==> config.mk <==
export PLATFORM = ihp-sg13g2
export DESIGN_NAME = spi_master
export DESIGN_NICKNAME = d
export VERILOG_FILES = /design/src/rtl/spi_master.sv
export SDC_FILE = /design/constraint.sdc
export NUM_CORES = 1
export LEC_CHECK = 0
export BUFFER_PORTS_ARGS = -buffer_cell sg13g2_buf_2
export CAP_MARGIN = 30
export CORE_ASPECT_RATIO = 1.4
export CORE_MARGIN = 25
export CORE_UTILIZATION = 56
export CTS_BUF_LIST = sg13g2_buf_4 sg13g2_buf_8 sg13g2_buf_16
export DETAILED_ROUTE_END_ITERATION = 8
export PLACE_DENSITY = 0.78
export SLEW_MARGIN = 15
export SYNTH_ARGS = -nofsm -noshare
export SYNTH_HDL_FRONTEND = slang
export SYNTH_SLANG_ARGS = --single-unit
==> constraint.sdc <==
create_clock -name clk -period 1.6 [get_ports clk]
set_input_delay 0.32 -clock clk [delete_from_list [all_inputs] [get_ports clk]]
set_output_delay 0.32 -clock clk [all_outputs]
set_load 0.02 [all_outputs]
==> src/rtl/spi_master.sv <==
// spi_master: single-clock framed SPI command master.
// Sends a 10-bit {opcode, payload} frame under SS_n. For read-data frames it
// also waits out the slave turnaround and then captures an 8-bit reply from MISO.
module spi_master #(
    parameter int LEAD_CYCLES = 1,
    parameter int TURN_CYCLES = 2,
    parameter int GAP_CYCLES  = 1
) (
    input  logic       clk,
    input  logic       rst_n,
    input  logic       cmd_valid,
    output logic       cmd_ready,
    input  logic [1:0] cmd_op,
    input  logic [7:0] cmd_data,
    output logic       rsp_valid,
    output logic [7:0] rsp_data,
    output logic       done,
    output logic       busy,
    output logic       MOSI,
    input  logic       MISO,
    output logic       SS_n
);

    localparam logic [3:0] LEAD_LAST  = 4'(LEAD_CYCLES - 1);
    localparam logic [3:0] SHIFT_LAST = 4'd9;
    localparam logic [3:0] TURN_LAST  = 4'(TURN_CYCLES - 1);
    localparam logic [3:0] RECV_LAST  = 4'd7;
    localparam logic [3:0] GAP_LAST   = 4'(GAP_CYCLES - 1);

    typedef enum logic [2:0] {
        ST_IDLE,
        ST_LEAD,
        ST_SHIFT,
        ST_TURN,
        ST_RECV,
        ST_GAP
    } state_t;

    state_t     r_state, w_state_nx;
    logic [3:0] r_cnt, w_cnt_nx;
    logic [9:0] r_frame, w_frame_nx;
    logic       r_rd, w_rd_nx;
    logic [7:0] r_rx;
    logic       r_ss_n, r_mosi, r_done, r_rsp_valid;
    logic [7:0] r_rsp_data;
    logic       w_ready, w_accept;
    logic       w_ss_n_nx, w_mosi_nx, w_done_nx, w_rsp_valid_nx;

    // Next-state, counter and frame-latch logic.
    // The registered outputs are derived from the next state, so each pin
    // changes on the same edge that enters the state it belongs to.
    // A command is also accepted in the final GAP cycle. This lets a held
    // cmd_valid produce frames separated by exactly GAP_CYCLES SS_n-high cycles.
    always_comb begin
        w_ready    = (r_state == ST_IDLE) || ((r_state == ST_GAP) && (r_cnt == GAP_LAST));
        w_accept   = cmd_valid && w_ready;
        w_state_nx = r_state;
        w_cnt_nx   = r_cnt + 4'd1;
        w_frame_nx = r_frame;
        w_rd_nx    = r_rd;
        if (w_accept) begin
            w_frame_nx = {cmd_op, cmd_data};
            w_rd_nx    = (cmd_op == 2'b11);
        end
        case (r_state)
            ST_IDLE: begin
                w_cnt_nx = '0;
                if (w_accept) w_state_nx = ST_LEAD;
            end
            ST_LEAD: if (r_cnt == LEAD_LAST) begin
                w_state_nx = ST_SHIFT;
                w_cnt_nx   = '0;
            end
            ST_SHIFT: if (r_cnt == SHIFT_LAST) begin
                w_state_nx = r_rd ? ST_TURN : ST_GAP;
                w_cnt_nx   = '0;
            end
            ST_TURN: if (r_cnt == TURN_LAST) begin
                w_state_nx = ST_RECV;
                w_cnt_nx   = '0;
            end
            ST_RECV: if (r_cnt == RECV_LAST) begin
                w_state_nx = ST_GAP;
                w_cnt_nx   = '0;
            end
            ST_GAP: if (r_cnt == GAP_LAST) begin
                w_state_nx = w_accept ? ST_LEAD : ST_IDLE;
                w_cnt_nx   = '0;
            end
            default: begin
                w_state_nx = ST_IDLE;
                w_cnt_nx   = '0;
            end
        endcase

        w_ss_n_nx = (w_state_nx == ST_IDLE) || (w_state_nx == ST_GAP);
        w_mosi_nx = 1'b0;
        if (w_state_nx == ST_LEAD)
            w_mosi_nx = w_frame_nx[9];
        else if (w_state_nx == ST_SHIFT)
            w_mosi_nx = w_frame_nx[4'd9 - w_cnt_nx];
        w_done_nx      = (w_state_nx == ST_GAP) && (r_state != ST_GAP);
        w_rsp_valid_nx = w_done_nx && r_rd;
    end

    // State register, cycle counter and latched command.
    always_ff @(posedge clk or negedge rst_n) begin
        if (!rst_n) begin
            r_state <= ST_IDLE;
            r_cnt   <= '0;
            r_frame <= '0;
            r_rd    <= 1'b0;
        end else begin
            r_state <= w_state_nx;
            r_cnt   <= w_cnt_nx;
            r_frame <= w_frame_nx;
            r_rd    <= w_rd_nx;
        end
    end

    // Registered pins, MISO shift-in and reply capture.
    always_ff @(posedge clk or negedge rst_n) begin
        if (!rst_n) begin
            r_ss_n      <= 1'b1;
            r_mosi      <= 1'b0;
            r_done      <= 1'b0;
            r_rsp_valid <= 1'b0;
            r_rsp_data  <= '0;
            r_rx        <= '0;
        end else begin
            r_ss_n      <= w_ss_n_nx;
            r_mosi      <= w_mosi_nx;
            r_done      <= w_done_nx;
            r_rsp_valid <= w_rsp_valid_nx;
            if (r_state == ST_RECV) begin
                r_rx <= {r_rx[6:0], MISO};
                if (r_cnt == RECV_LAST) r_rsp_data <= {r_rx[6:0], MISO};
            end
        end
    end

    assign cmd_ready = w_ready;
    assign busy      = !w_ready;
    assign SS_n      = r_ss_n;
    assign MOSI      = r_mosi;
    assign done      = r_done;
    assign rsp_valid = r_rsp_valid;
    assign rsp_data  = r_rsp_data;

endmodule
==> summary.md, run 1 <==
| Metric | Value |
|---|---|
| Outcome | `completed` |
| Post-Route WL | `5590 um` |
| Top FF cell, synth | `dfrbpq_1` |
| CTS buffer count | `9` |
| Fillers | `274` |
| Worst Path Max Fanout | `8` |
| Final RePlAce weighted congestion | `0.465` |
| RSZ-0062 raised after global routing | `no` |
| Synth unique cells | `33` |
| Post-route clock skew | `0.00572 ns` |
| Hold Vio Cnt, Final | `0` |
| Slew @ Worst Pin | `0.242 ns` |
| Hold buffers post-CTS | `0` |
| Crit path DAT | `1.57 ns` |
| Family with the most delay on the worst path | `simple AND/OR/NAND/NOR gates` |
| Wl on Metal2 | `3250 um` |
| Max-slew headroom | `0.903` |
| Crit path cell chain | `nor4_2, a21oi_1, nor3_2, buf_1, buf_2, mux2_1` |
| Pleak | `141 nW` |
| Total die area | `16,200 sq um` |
| Placed insts | `196` |
| Pins Over Slew Limit | `0` |
| DIE WIDTH | `115 um` |
| Post-layout min period | `1.46 ns` |
| Gr ovfl total | `0` |
| Post-Syn Nets | `175` |
| Largest cells by area after synthesis | `dfrbpq_1 55%, mux2_1 10%, mux2_2 4.2%, o21ai_1 2.5%, inv_1 2.3%` |
| Worst Path Required | `1.71 ns` |
| Hold WC Path Type | `in -> reg` |
| Power, Total | `0.00350 W` |
| Setup crit end kind | `flip-flop` |
| Initial Util | `0.590` |
| DR WL Metal3 | `2030 um` |
| Nets | `222` |
| TritonRoute pass-1 iters | `4` |
| IO Port Bufs | `27` |
| Layout area overhead | `12.1%` |
| Clk root buf | `buf_4` |
| Synth warn | `1` |
| Vias in the first global route | `1,293` |
| Setup violators final | `0` |
| Compound-Gate Fraction of Synth Area | `0.0754` |
| Power Density | `946 nW/um^2` |
| Clock Path Buffers | `2` |
| # DRC | `0` |
| Tap cells | `0` |
| CP bufs+invs | `2` |
| Critical path startpoint category | `flip-flop` |
| Max-cap viol count | `0` |
| Die Span Y | `141 um` |
| Post-synthesis sequential area ratio | `0.550` |
| Worst-Skew Late Latency | `0.23 ns` |
| All-Layer GR Usage | `0.0520` |
| Pin count of the biggest net entering global routing | `9` |
| Simple-Gate Fraction of Synth Area | `0.139` |
| Fmax | `687 MHz` |
| IO Count | `28` |
| Initial antenna violation count | `0` |
| #FFs+latches synth | `37` |
| N_diodes | `0` |
| Max incr delay on CP | `0.24 ns` |
| Slowest stage cell, crit path | `nor4_2` |
| Clk sinks | `37` |
| Yosys top cell area share | `0.550` |
| DR vias | `1,328` |
| CTS tree | `built` |
| Final period utilization | `0.910` |
| Pins over their fanout limit | `0` |
| Iter 0 DRT Violations | `95` |
| Mapped cell area | `3300 sq um` |
| Core Rows | `23` |
| Fraction of layout cells with a size suffix above 1 | `0.244` |
| H-Tree Depth | `3` |
| Largest area contributor in the netlist | `dfrbpq_1` |
| Via density | `6.35` |
| Post-Syn Instances | `161` |
| Fin Setup TNS | `0 ns` |
| Non-Filler Instances | `209` |
| Critical path type | `reg -> reg` |
| Xor/xnor cell area share of the yosys netlist | `0.0132` |
| Core area | `5590 sq um` |
| WL Metal4 | `317 um` |
| DRT antenna net count | `0` |
| WL/cell | `26.8 um` |
| Mux contribution to synthesized area | `0.159` |
| Max VDD drop | `0.00433 V` |
| HPWL after DPL | `4490 um` |
| First-pass GRT wire length | `8750 um` |
| Mean Syn Cell Area | `20.5 sq um` |
| Largest family of logic cells by synthesized area | `multiplexers` |
| Clock transition at path regs | `0.04 ns` |
==> worst reg2reg max path, stage by stage, from the launching register on <==
cell and delay [ns]:
dfrbpq_1 0.23, nor4_2 0.25, a21oi_1 0.14, nor3_2 0.22, buf_1 0.17, buf_2 0.16, mux2_1 0.18
==> final timing paths <==
kind | start | endpoint | slack, ns | cells after the start
min reg2reg | r_frame[5]$_DFF_PN0_ | r_frame[5]$_DFF_PN0_ | 0.32 | 2
max | r_cnt[0]$_DFF_PN0_ | r_frame[2]$_DFF_PN0_ | 0.14 | 6
min in group asynchronous | rst_n | r_rd$_DFFE_PN0P_ | 0.49 | 2
max reg2reg | r_cnt[0]$_DFF_PN0_ | r_frame[2]$_DFF_PN0_ | 0.14 | 6
min | cmd_data[5] | r_frame[5]$_DFF_PN0_ | 0.26 | 3
max in group asynchronous | rst_n | r_rx[4]$_DFFE_PN0P_ | 0.85 | 3
==> per-stage QoR <==
step | utilization | hold slack (ns) | worst slack (ns) | instance area [sq um]
final | 0.661 | 0.259 | 0.143 | 3690
after global routing | 0.661 | 0.237 | 0.0384 | 3690
after CTS | 0.657 | 0.250 | 0.0119 | 3670
after detailed placement | 0.630 | 0.304 | 0.0284 | 3530
after global placement | 0.630 | 0.297 | 0.130 | 3530
after floorplan | - | 0.273 | 0.193 | 3300
==> timing repair <==
| action | CTS | global route |
|---|---|---|
| setup buffers | 0 | 1 |
| gates resized for setup | 0 | 2 |
| endpoints found under the setup margin | 0 | 10 |
==> sequential cells by signal (all words and copies together) (netlist names) <==
register   count
MOSI           1
r_rx           7
r_rd           1
rsp_data       8
SS_n           1
done           1
r_frame       10
r_state        3
r_cnt          4
rsp_valid      1
==> cell type report <==
type	instances	area, sq um	share of cell area
Timing Repair Buffer	44	370	0.100
Inverter	14	76.2	0.0206
Sequential cell	37	1810	0.491
Clock buffer	9	131	0.0354
Multi-Input combinational cell	102	1290	0.349
Clock inverter	3	16.3	0.00442
==> logic make-up after synthesis <==
family	Yosys count
AO/OA/AOI/OAI	24
XOR/XNOR	3
buffers and inverters	22
flip-flops	37
multiplexers	27
AND/OR/NAND/NOR	48
==> cell usage in the layout (no fill, tap or decap), types with 2 or more instances in the layout <==
| cell type | instances |
|---|---|
| dfrbpq_1 | 37 |
| buf_2 | 28 |
| mux2_1 | 19 |
| inv_1 | 17 |
| buf_1 | 16 |
| o21ai_1 | 9 |
| buf_4 | 9 |
| nand2_1 | 8 |
| a21oi_1 | 8 |
| mux2_2 | 7 |
| and2_1 | 6 |
| nand3_1 | 4 |
| a221oi_1 | 4 |
| nand4_1 | 4 |
| nor2_1 | 4 |
| nor2_2 | 3 |
| nor2b_1 | 3 |
| or2_1 | 3 |
| nand2b_1 | 3 |
| nor3_2 | 2 |
| a21o_1 | 2 |
| xnor2_1 | 2 |
| nor3_1 | 2 |
==> power breakdown <==
part	switching (W)	internal [W]	total [W]
logic	0.000600	0.000565	0.00117
registers	0.000160	0.00175	0.00191
clock network	0.000204	0.000211	0.000415
total	0.000964	0.00253	0.00350
==> synth_stat cells (3+ instances only) <==
library cell / number
dfrbpq_1: 37
mux2_1: 19
inv_1: 14
o21ai_1: 9
a21oi_1: 8
nand2_1: 8
mux2_2: 7
and2_1: 6
nor2_1: 5
a221oi_1: 4
buf_2: 4
nand3_1: 4
nand4_1: 4
nand2b_1: 3
nor2b_1: 3
or2_1: 3
==> metal layers <==
layer   vias to the layer above  track usage  part of all wire
Metal5                        -            0                 0
Metal4                        0            0             0.057
Metal3                       57       0.0680              0.36
Metal2                      585        0.148              0.58
Metal1                      686            -                 -
Note: power is estimated with default switching activity, not from simulation.
==> run 2: changes to the inputs <==
--- a/config.mk
+++ b/config.mk
@@ -13,6 +13,7 @@
 export CTS_BUF_LIST = sg13g2_buf_4 sg13g2_buf_8 sg13g2_buf_16
 export DETAILED_ROUTE_END_ITERATION = 8
 export PLACE_DENSITY = 0.78
+export RECOVER_POWER = 100
 export SLEW_MARGIN = 15
 export SYNTH_ARGS = -nofsm -noshare
 export SYNTH_HDL_FRONTEND = slang
==> run 2 against run 1 <==
  * Clock skew about the same
  * Core utilization decreased by 0.75 points
  * Register-to-register slack improved by 0.02 ns
  * Clock power about the same
  * Maximum frequency increased by 1.4%
  * Final area decreased by 1.1%
  * Combinational power decreased by 3%
  * Critical path depth decreased by 1
  * Routed wire length decreased by 0.32%
  * Sequential power about the same
  * First-iteration DRC count decreased by 5.3%
  * Critical path type is now reg -> out
==> summary.md, run 2 (synthesis results as in run 1) <==
| Metric | Value |
|---|---|
| Outcome | `completed` |
| Clk root buf | `buf_4` |
| Hold slack | `0.262 ns` |
| # DRC | `0` |
| Worst-Skew Late Latency | `0.23 ns` |
| Max VDD drop | `0.00521 V` |
| Vias in the first global route | `1,293` |
| Total die area | `16,200 sq um` |
| Final period utilization | `0.898` |
| Setup violators final | `0` |
| Most frequent cells in the layout | `37 x dfrbpq_1, 31 x buf_1, 19 x mux2_1` |
| Max-cap viol count | `0` |
| Critical path startpoint category | `flip-flop` |
| Largest register FFs | `10` |
| Post-route clock skew | `0.00586 ns` |
| Worst Path Required | `1.28 ns` |
| DRT antenna net count | `0` |
| Setup crit end kind | `output pin` |
| Fmax | `696 MHz` |
| Slew @ Worst Pin | `0.252 ns` |
| Power Density | `946 nW/um^2` |
| Max incr delay on CP | `0.23 ns` |
| TritonRoute pass-1 iters | `4` |
| Worst Path Max Fanout | `6` |
| Fraction of layout cells with a size suffix above 1 | `0.158` |
| N_diodes | `0` |
| Max-slew headroom | `0.899` |
| Core area | `5590 sq um` |
| Core Rows | `23` |
| HPWL after DPL | `4490 um` |
| Pleak | `142 nW` |
| CTS tree | `built` |
| WL/cell | `26.7 um` |
| Crit path DAT | `1.12 ns` |
| H-Tree Depth | `3` |
| Post-Route WL | `5580 um` |
| IO Count | `28` |
| DIE WIDTH | `115 um` |
| Die Span Y | `141 um` |
| Critical path type | `reg -> out` |
| Via density | `6.37` |
| CTS buffer count | `9` |
| Layout area overhead | `10.8%` |
| Clock Path Buffers | `2` |
| Clk sinks | `37` |
| DR vias | `1,331` |
| Setup WS pre-CTS | `0.0284 ns` |
| Tap cells | `0` |
| Initial antenna violation count | `0` |
| RSZ-0062 raised after global routing | `no` |
| Register name with the most flops | `r_frame` |
| Iter 0 DRT Violations | `90` |
| Pin count of the biggest net entering global routing | `9` |
| First-pass GRT wire length | `8750 um` |
| Hold Vio Cnt, Final | `0` |
| Power, Total | `0.00346 W` |
| Pins over their fanout limit | `0` |
| Clock transition at path regs | `0.04 ns` |
| Gr ovfl total | `0` |
| Pins Over Slew Limit | `0` |
| Crit path cell chain | `nor4_2, a21oi_1, or2_1, inv_1, buf_1` |
| Beginning of the critical path | `r_cnt[0]$_DFF_PN0_` |
| Hold Startpoint | `cmd_data[5]` |
| Commonest non-fill, non-tap cell in the layout | `dfrbpq_1` |
| Slowest stage cell, crit path | `dfrbpq_1` |
| Final RePlAce weighted congestion | `0.465` |
| Nets | `222` |
| Reg2Reg Launch Point | `r_cnt[0]$_DFF_PN0_` |
| IO Port Bufs | `27` |
| Fin Setup TNS | `0 ns` |
| All-Layer GR Usage | `0.0520` |
| Hold WC Path Type | `in -> reg` |
| Post-layout min period | `1.44 ns` |
| Initial Util | `0.590` |
| Fin worst setup slack | `0.164 ns` |
==> run 2: critical path, delay by kind of cell, from the launching register on <==
kind                   cells  cell delay [ns]
DFF                        1             0.23
buffers and inverters      2             0.15
AOI/OAI and AO/OA          1             0.14
and+or+nand+nor            2             0.37
==> run 2: final cells by class <==
class | instances | area (sq um)
Fill cell | 277 | 1940
Clock inverter | 3 | 16.3
Multi-Input combinational cell | 102 | 1270
Sequential cell | 37 | 1810
Clock buffer | 9 | 131
Timing Repair Buffer | 44 | 343
Inverter | 14 | 76.2
==> run 2: repair_timing <==
item,4_1_cts,5_1_grt
hold buffers,0,0
resized for setup,0,2
endpoints found under the setup margin,0,10
setup buffers,0,1
==> run 2: metrics by stage <==
stage	util	instance area, sq um	instances
after CTS	0.657	3670	208
final	0.653	3650	209
after detailed placement	0.630	3530	196
after global placement	0.630	3530	196
after global routing	0.653	3650	209
after floorplan	-	3300	161
==> run 2: worst paths after layout <==
path,cells past startpoint,slack (ns),endpoint
worst min-delay path,3,0.26,r_frame[5]$_DFF_PN0_
worst max register to register,8,0.16,MOSI$_DFF_PN0_
min in group asynchronous,2,0.51,r_rd$_DFFE_PN0P_
worst max-delay path,5,0.16,cmd_ready
max in group asynchronous,3,0.83,r_rx[4]$_DFFE_PN0P_
worst min register to register,2,0.32,r_frame[5]$_DFF_PN0_
==> run 2: power breakdown <==
| group | internal [W] | switching (W) | total, W |
|---|---|---|---|
| Clock | 0.000211 | 0.000201 | 0.000412 |
| Combinational | 0.000544 | 0.000590 | 0.00113 |
| Sequential | 0.00175 | 0.000156 | 0.00191 |
==> run 2: layer usage <==
layer   track usage  routed length (um)
Metal5            0                   0
Metal2        0.148                3100
Metal4            0                 463
Metal3       0.0680                2010
==> run 3: changes to the inputs <==
--- a/config.mk
+++ b/config.mk
@@ -5,6 +5,7 @@
 export SDC_FILE = /design/constraint.sdc
 export NUM_CORES = 1
 export LEC_CHECK = 0
+export ABC_AREA = 1
 export BUFFER_PORTS_ARGS = -buffer_cell sg13g2_buf_2
 export CAP_MARGIN = 30
 export CORE_ASPECT_RATIO = 1.4
==> run 3 against run 2 <==
  * Area after synthesis is 0.28% lower
  * Sequential power is 8% lower
  * Clock skew is 0.0025 ns lower
  * Non-clock buffer count is 6 lower
  * Via count is 11% higher
  * Largest power group unchanged
==> summary.md, run 3 <==
| Metric | Value |
|---|---|
| Outcome | `completed` |
| Commonest non-fill, non-tap cell in the layout | `nand2_1` |
| Post-Route WL | `5410 um` |
| HPWL after DPL | `4400 um` |
| Post-Syn Nets | `224` |
| Largest area contributor in the netlist | `dfrbpq_1` |
| First-pass GRT wire length | `8680 um` |
| Post-CTS sizing | `0` |
| Worst-Skew Late Latency | `0.22 ns` |
| All-Layer GR Usage | `0.0506` |
| Worst Path Max Fanout | `8` |
| Mapped cell area | `3290 sq um` |
| Via density | `5.78` |
| Critical path startpoint category | `flip-flop` |
| Count leader, synth | `nand2_1` |
| Commonest cells post-synth | `38 x nand2_1, 37 x dfrbpq_1, 30 x nand3_1` |
| Tap cells | `0` |
| Fin Setup TNS | `0 ns` |
| Pleak | `131 nW` |
| Clk root buf | `buf_4` |
| Critical path type | `reg -> reg` |
| Register name with the most flops | `r_frame` |
| WL/cell | `21.2 um` |
| RSZ-0062 raised after global routing | `no` |
| Synth unique cells | `26` |
| DRT antenna net count | `0` |
| Post-CTS setup buffer count | `0` |
| Final RePlAce weighted congestion | `0.477` |
| Clk sinks | `37` |
| Synth warn | `1` |
| Total die area | `16,100 sq um` |
| Die Span Y | `141 um` |
| Mean Syn Cell Area | `15.7 sq um` |
| Post-route clock skew | `0.00336 ns` |
| TritonRoute pass-1 iters | `4` |
| DR vias | `1,473` |
| Hold WC Path Type | `in -> reg` |
| Max-cap viol count | `0` |
| Top FF cell, synth | `dfrbpq_1` |
| Vias in the first global route | `1,509` |
| Post-layout min period | `1.43 ns` |
| # DRC | `0` |
| DIE WIDTH | `115 um` |
| Power Density | `886 nW/um^2` |
| Pins over their fanout limit | `0` |
| Pins Over Slew Limit | `0` |
| Hold Vio Cnt, Final | `0` |
| Hold buffers post-CTS | `0` |
| H-Tree Depth | `3` |
| Gr ovfl total | `0` |
| Slew @ Worst Pin | `0.376 ns` |
| IO Count | `28` |
| Largest cells by area after synthesis | `dfrbpq_1 55%, nand2_1 8.4%, nand3_1 8.3%, inv_1 4.3%, a21oi_1 3.9%` |
| Final period utilization | `0.894` |
| CTS tree | `built` |
| Initial Util | `0.592` |
| Clock Path Buffers | `2` |
| #FFs+latches synth | `37` |
| Iter 0 DRT Violations | `104` |
| IO Port Bufs | `27` |
| Core Rows | `23` |
| Max VDD drop | `0.00983 V` |
| Clock transition at path regs | `0.04 ns` |
| Yosys top cell area share | `0.551` |
| Crit path DAT | `1.53 ns` |
| Fmax | `699 MHz` |
| Largest register FFs | `10` |
| Initial antenna violation count | `0` |
| Final instance area | `3630 sq um` |
| Fraction of layout cells with a size suffix above 1 | `0.133` |
| Post-Syn Instances | `210` |
| Fin util | `0.654` |
| Setup crit end kind | `flip-flop` |
| Setup violators final | `0` |
| Post-synthesis sequential area ratio | `0.551` |
| Nets | `268` |
| Cell Area, Placed | `3550 sq um` |
| Worst Path Required | `1.70 ns` |
| Core area | `5550 sq um` |
| Non-Filler Instances | `255` |
| Pin count of the biggest net entering global routing | `9` |
| Max-slew headroom | `0.850` |
| Most frequent cells in the layout | `40 x nand2_1, 37 x dfrbpq_1, 30 x nand3_1` |
| Placed insts | `243` |
| Layout area overhead | `10.4%` |
| N_diodes | `0` |
| CTS buffer count | `9` |
[run 3: changes by cell type in the layout (fill, tap and decap cells not counted), sizes merged, moves of 2 or more]
cell    previous run  this run
o21ai              9        12
a21o               2         0
a221oi             4         0
a21oi              8        16
or2                3         0
nand4              4         1
buf               53        47
nor2b              3         1
nor2               7        22
mux2              26         1
nand2              9        42
nand3              4        30
inv               17        32
and2               6         4
[run 3: cell families (layout without fill, tap and decap cells)]
group                     Yosys count  in the layout  share of synthesized area
buffers and inverters              34             79                     0.0717
and+or+nand+nor                   109            109                      0.286
AOI/OAI and AO/OA                  28             28                     0.0806
muxes                               1              1                    0.00552
DFF                                37             37                      0.551
xor gates and xnor gates            1              1                    0.00442
[run 3: final cells by class]
type / instances / area, sq um
fillers: 313 / 1920
flip-flops and latches: 37 / 1810
repair buffers: 38 / 301
inverters: 29 / 167
clock inverters: 3 / 16.3
multi-input cells: 139 / 1200
clock buffers: 9 / 131
[run 3: power by group]
group / internal [W] / switching (W)
Sequential: 0.00166 / 0.0000981
Clock: 0.000211 / 0.000201
Combinational: 0.000367 / 0.000681
Total: 0.00223 / 0.000980
[run 3: worst paths after layout]
kind | slack [ns] | cells past startpoint | startpoint | to
max | 0.17 | 7 | r_state[1]$_DFF_PN0_ | rsp_data[0]$_DFFE_PN0P_
min | 0.29 | 3 | MISO | rsp_data[0]$_DFFE_PN0P_
max reg2reg | 0.17 | 7 | r_state[1]$_DFF_PN0_ | rsp_data[0]$_DFFE_PN0P_
min reg2reg | 0.29 | 2 | r_rx[2]$_DFFE_PN0P_ | r_rx[2]$_DFFE_PN0P_
max in group asynchronous | 0.75 | 3 | rst_n | rsp_valid$_DFF_PN0_
min in group asynchronous | 0.37 | 1 | rst_n | r_frame[1]$_DFF_PN0_
[run 3: stage by stage]
stage / hold WS (ns) / total power [W] / setup slack (ns)
2_1_floorplan: 0.268 / 0.00259 / 0.450
3_3_place_gp: 0.279 / 0.00283 / 0.281
4_1_cts: 0.280 / 0.00327 / 0.205
6_report: 0.286 / 0.00321 / 0.170
5_1_grt: 0.279 / 0.00343 / 0.0226
3_5_place_dp: 0.282 / 0.00286 / 0.221
[run 3: worst max-delay path, cell delays in order (launching register included)]
cell,delay (ns)
dfrbpq_1,0.23
nor2_2,0.10
nand2_1,0.21
nor3_1,0.23
buf_1,0.22
buf_1,0.19
nor2_1,0.06
a21oi_1,0.06
[run 3: layer usage]
layer / up-vias / global-route usage / wire, um / share of wire
Metal1: 797 / - / - / -
Metal2: 634 / 0.129 / 2920 / 0.54
Metal3: 42 / 0.0782 / 2270 / 0.42
Metal4: 0 / 0 / 218 / 0.040
Metal5: - / 0 / 0 / 0
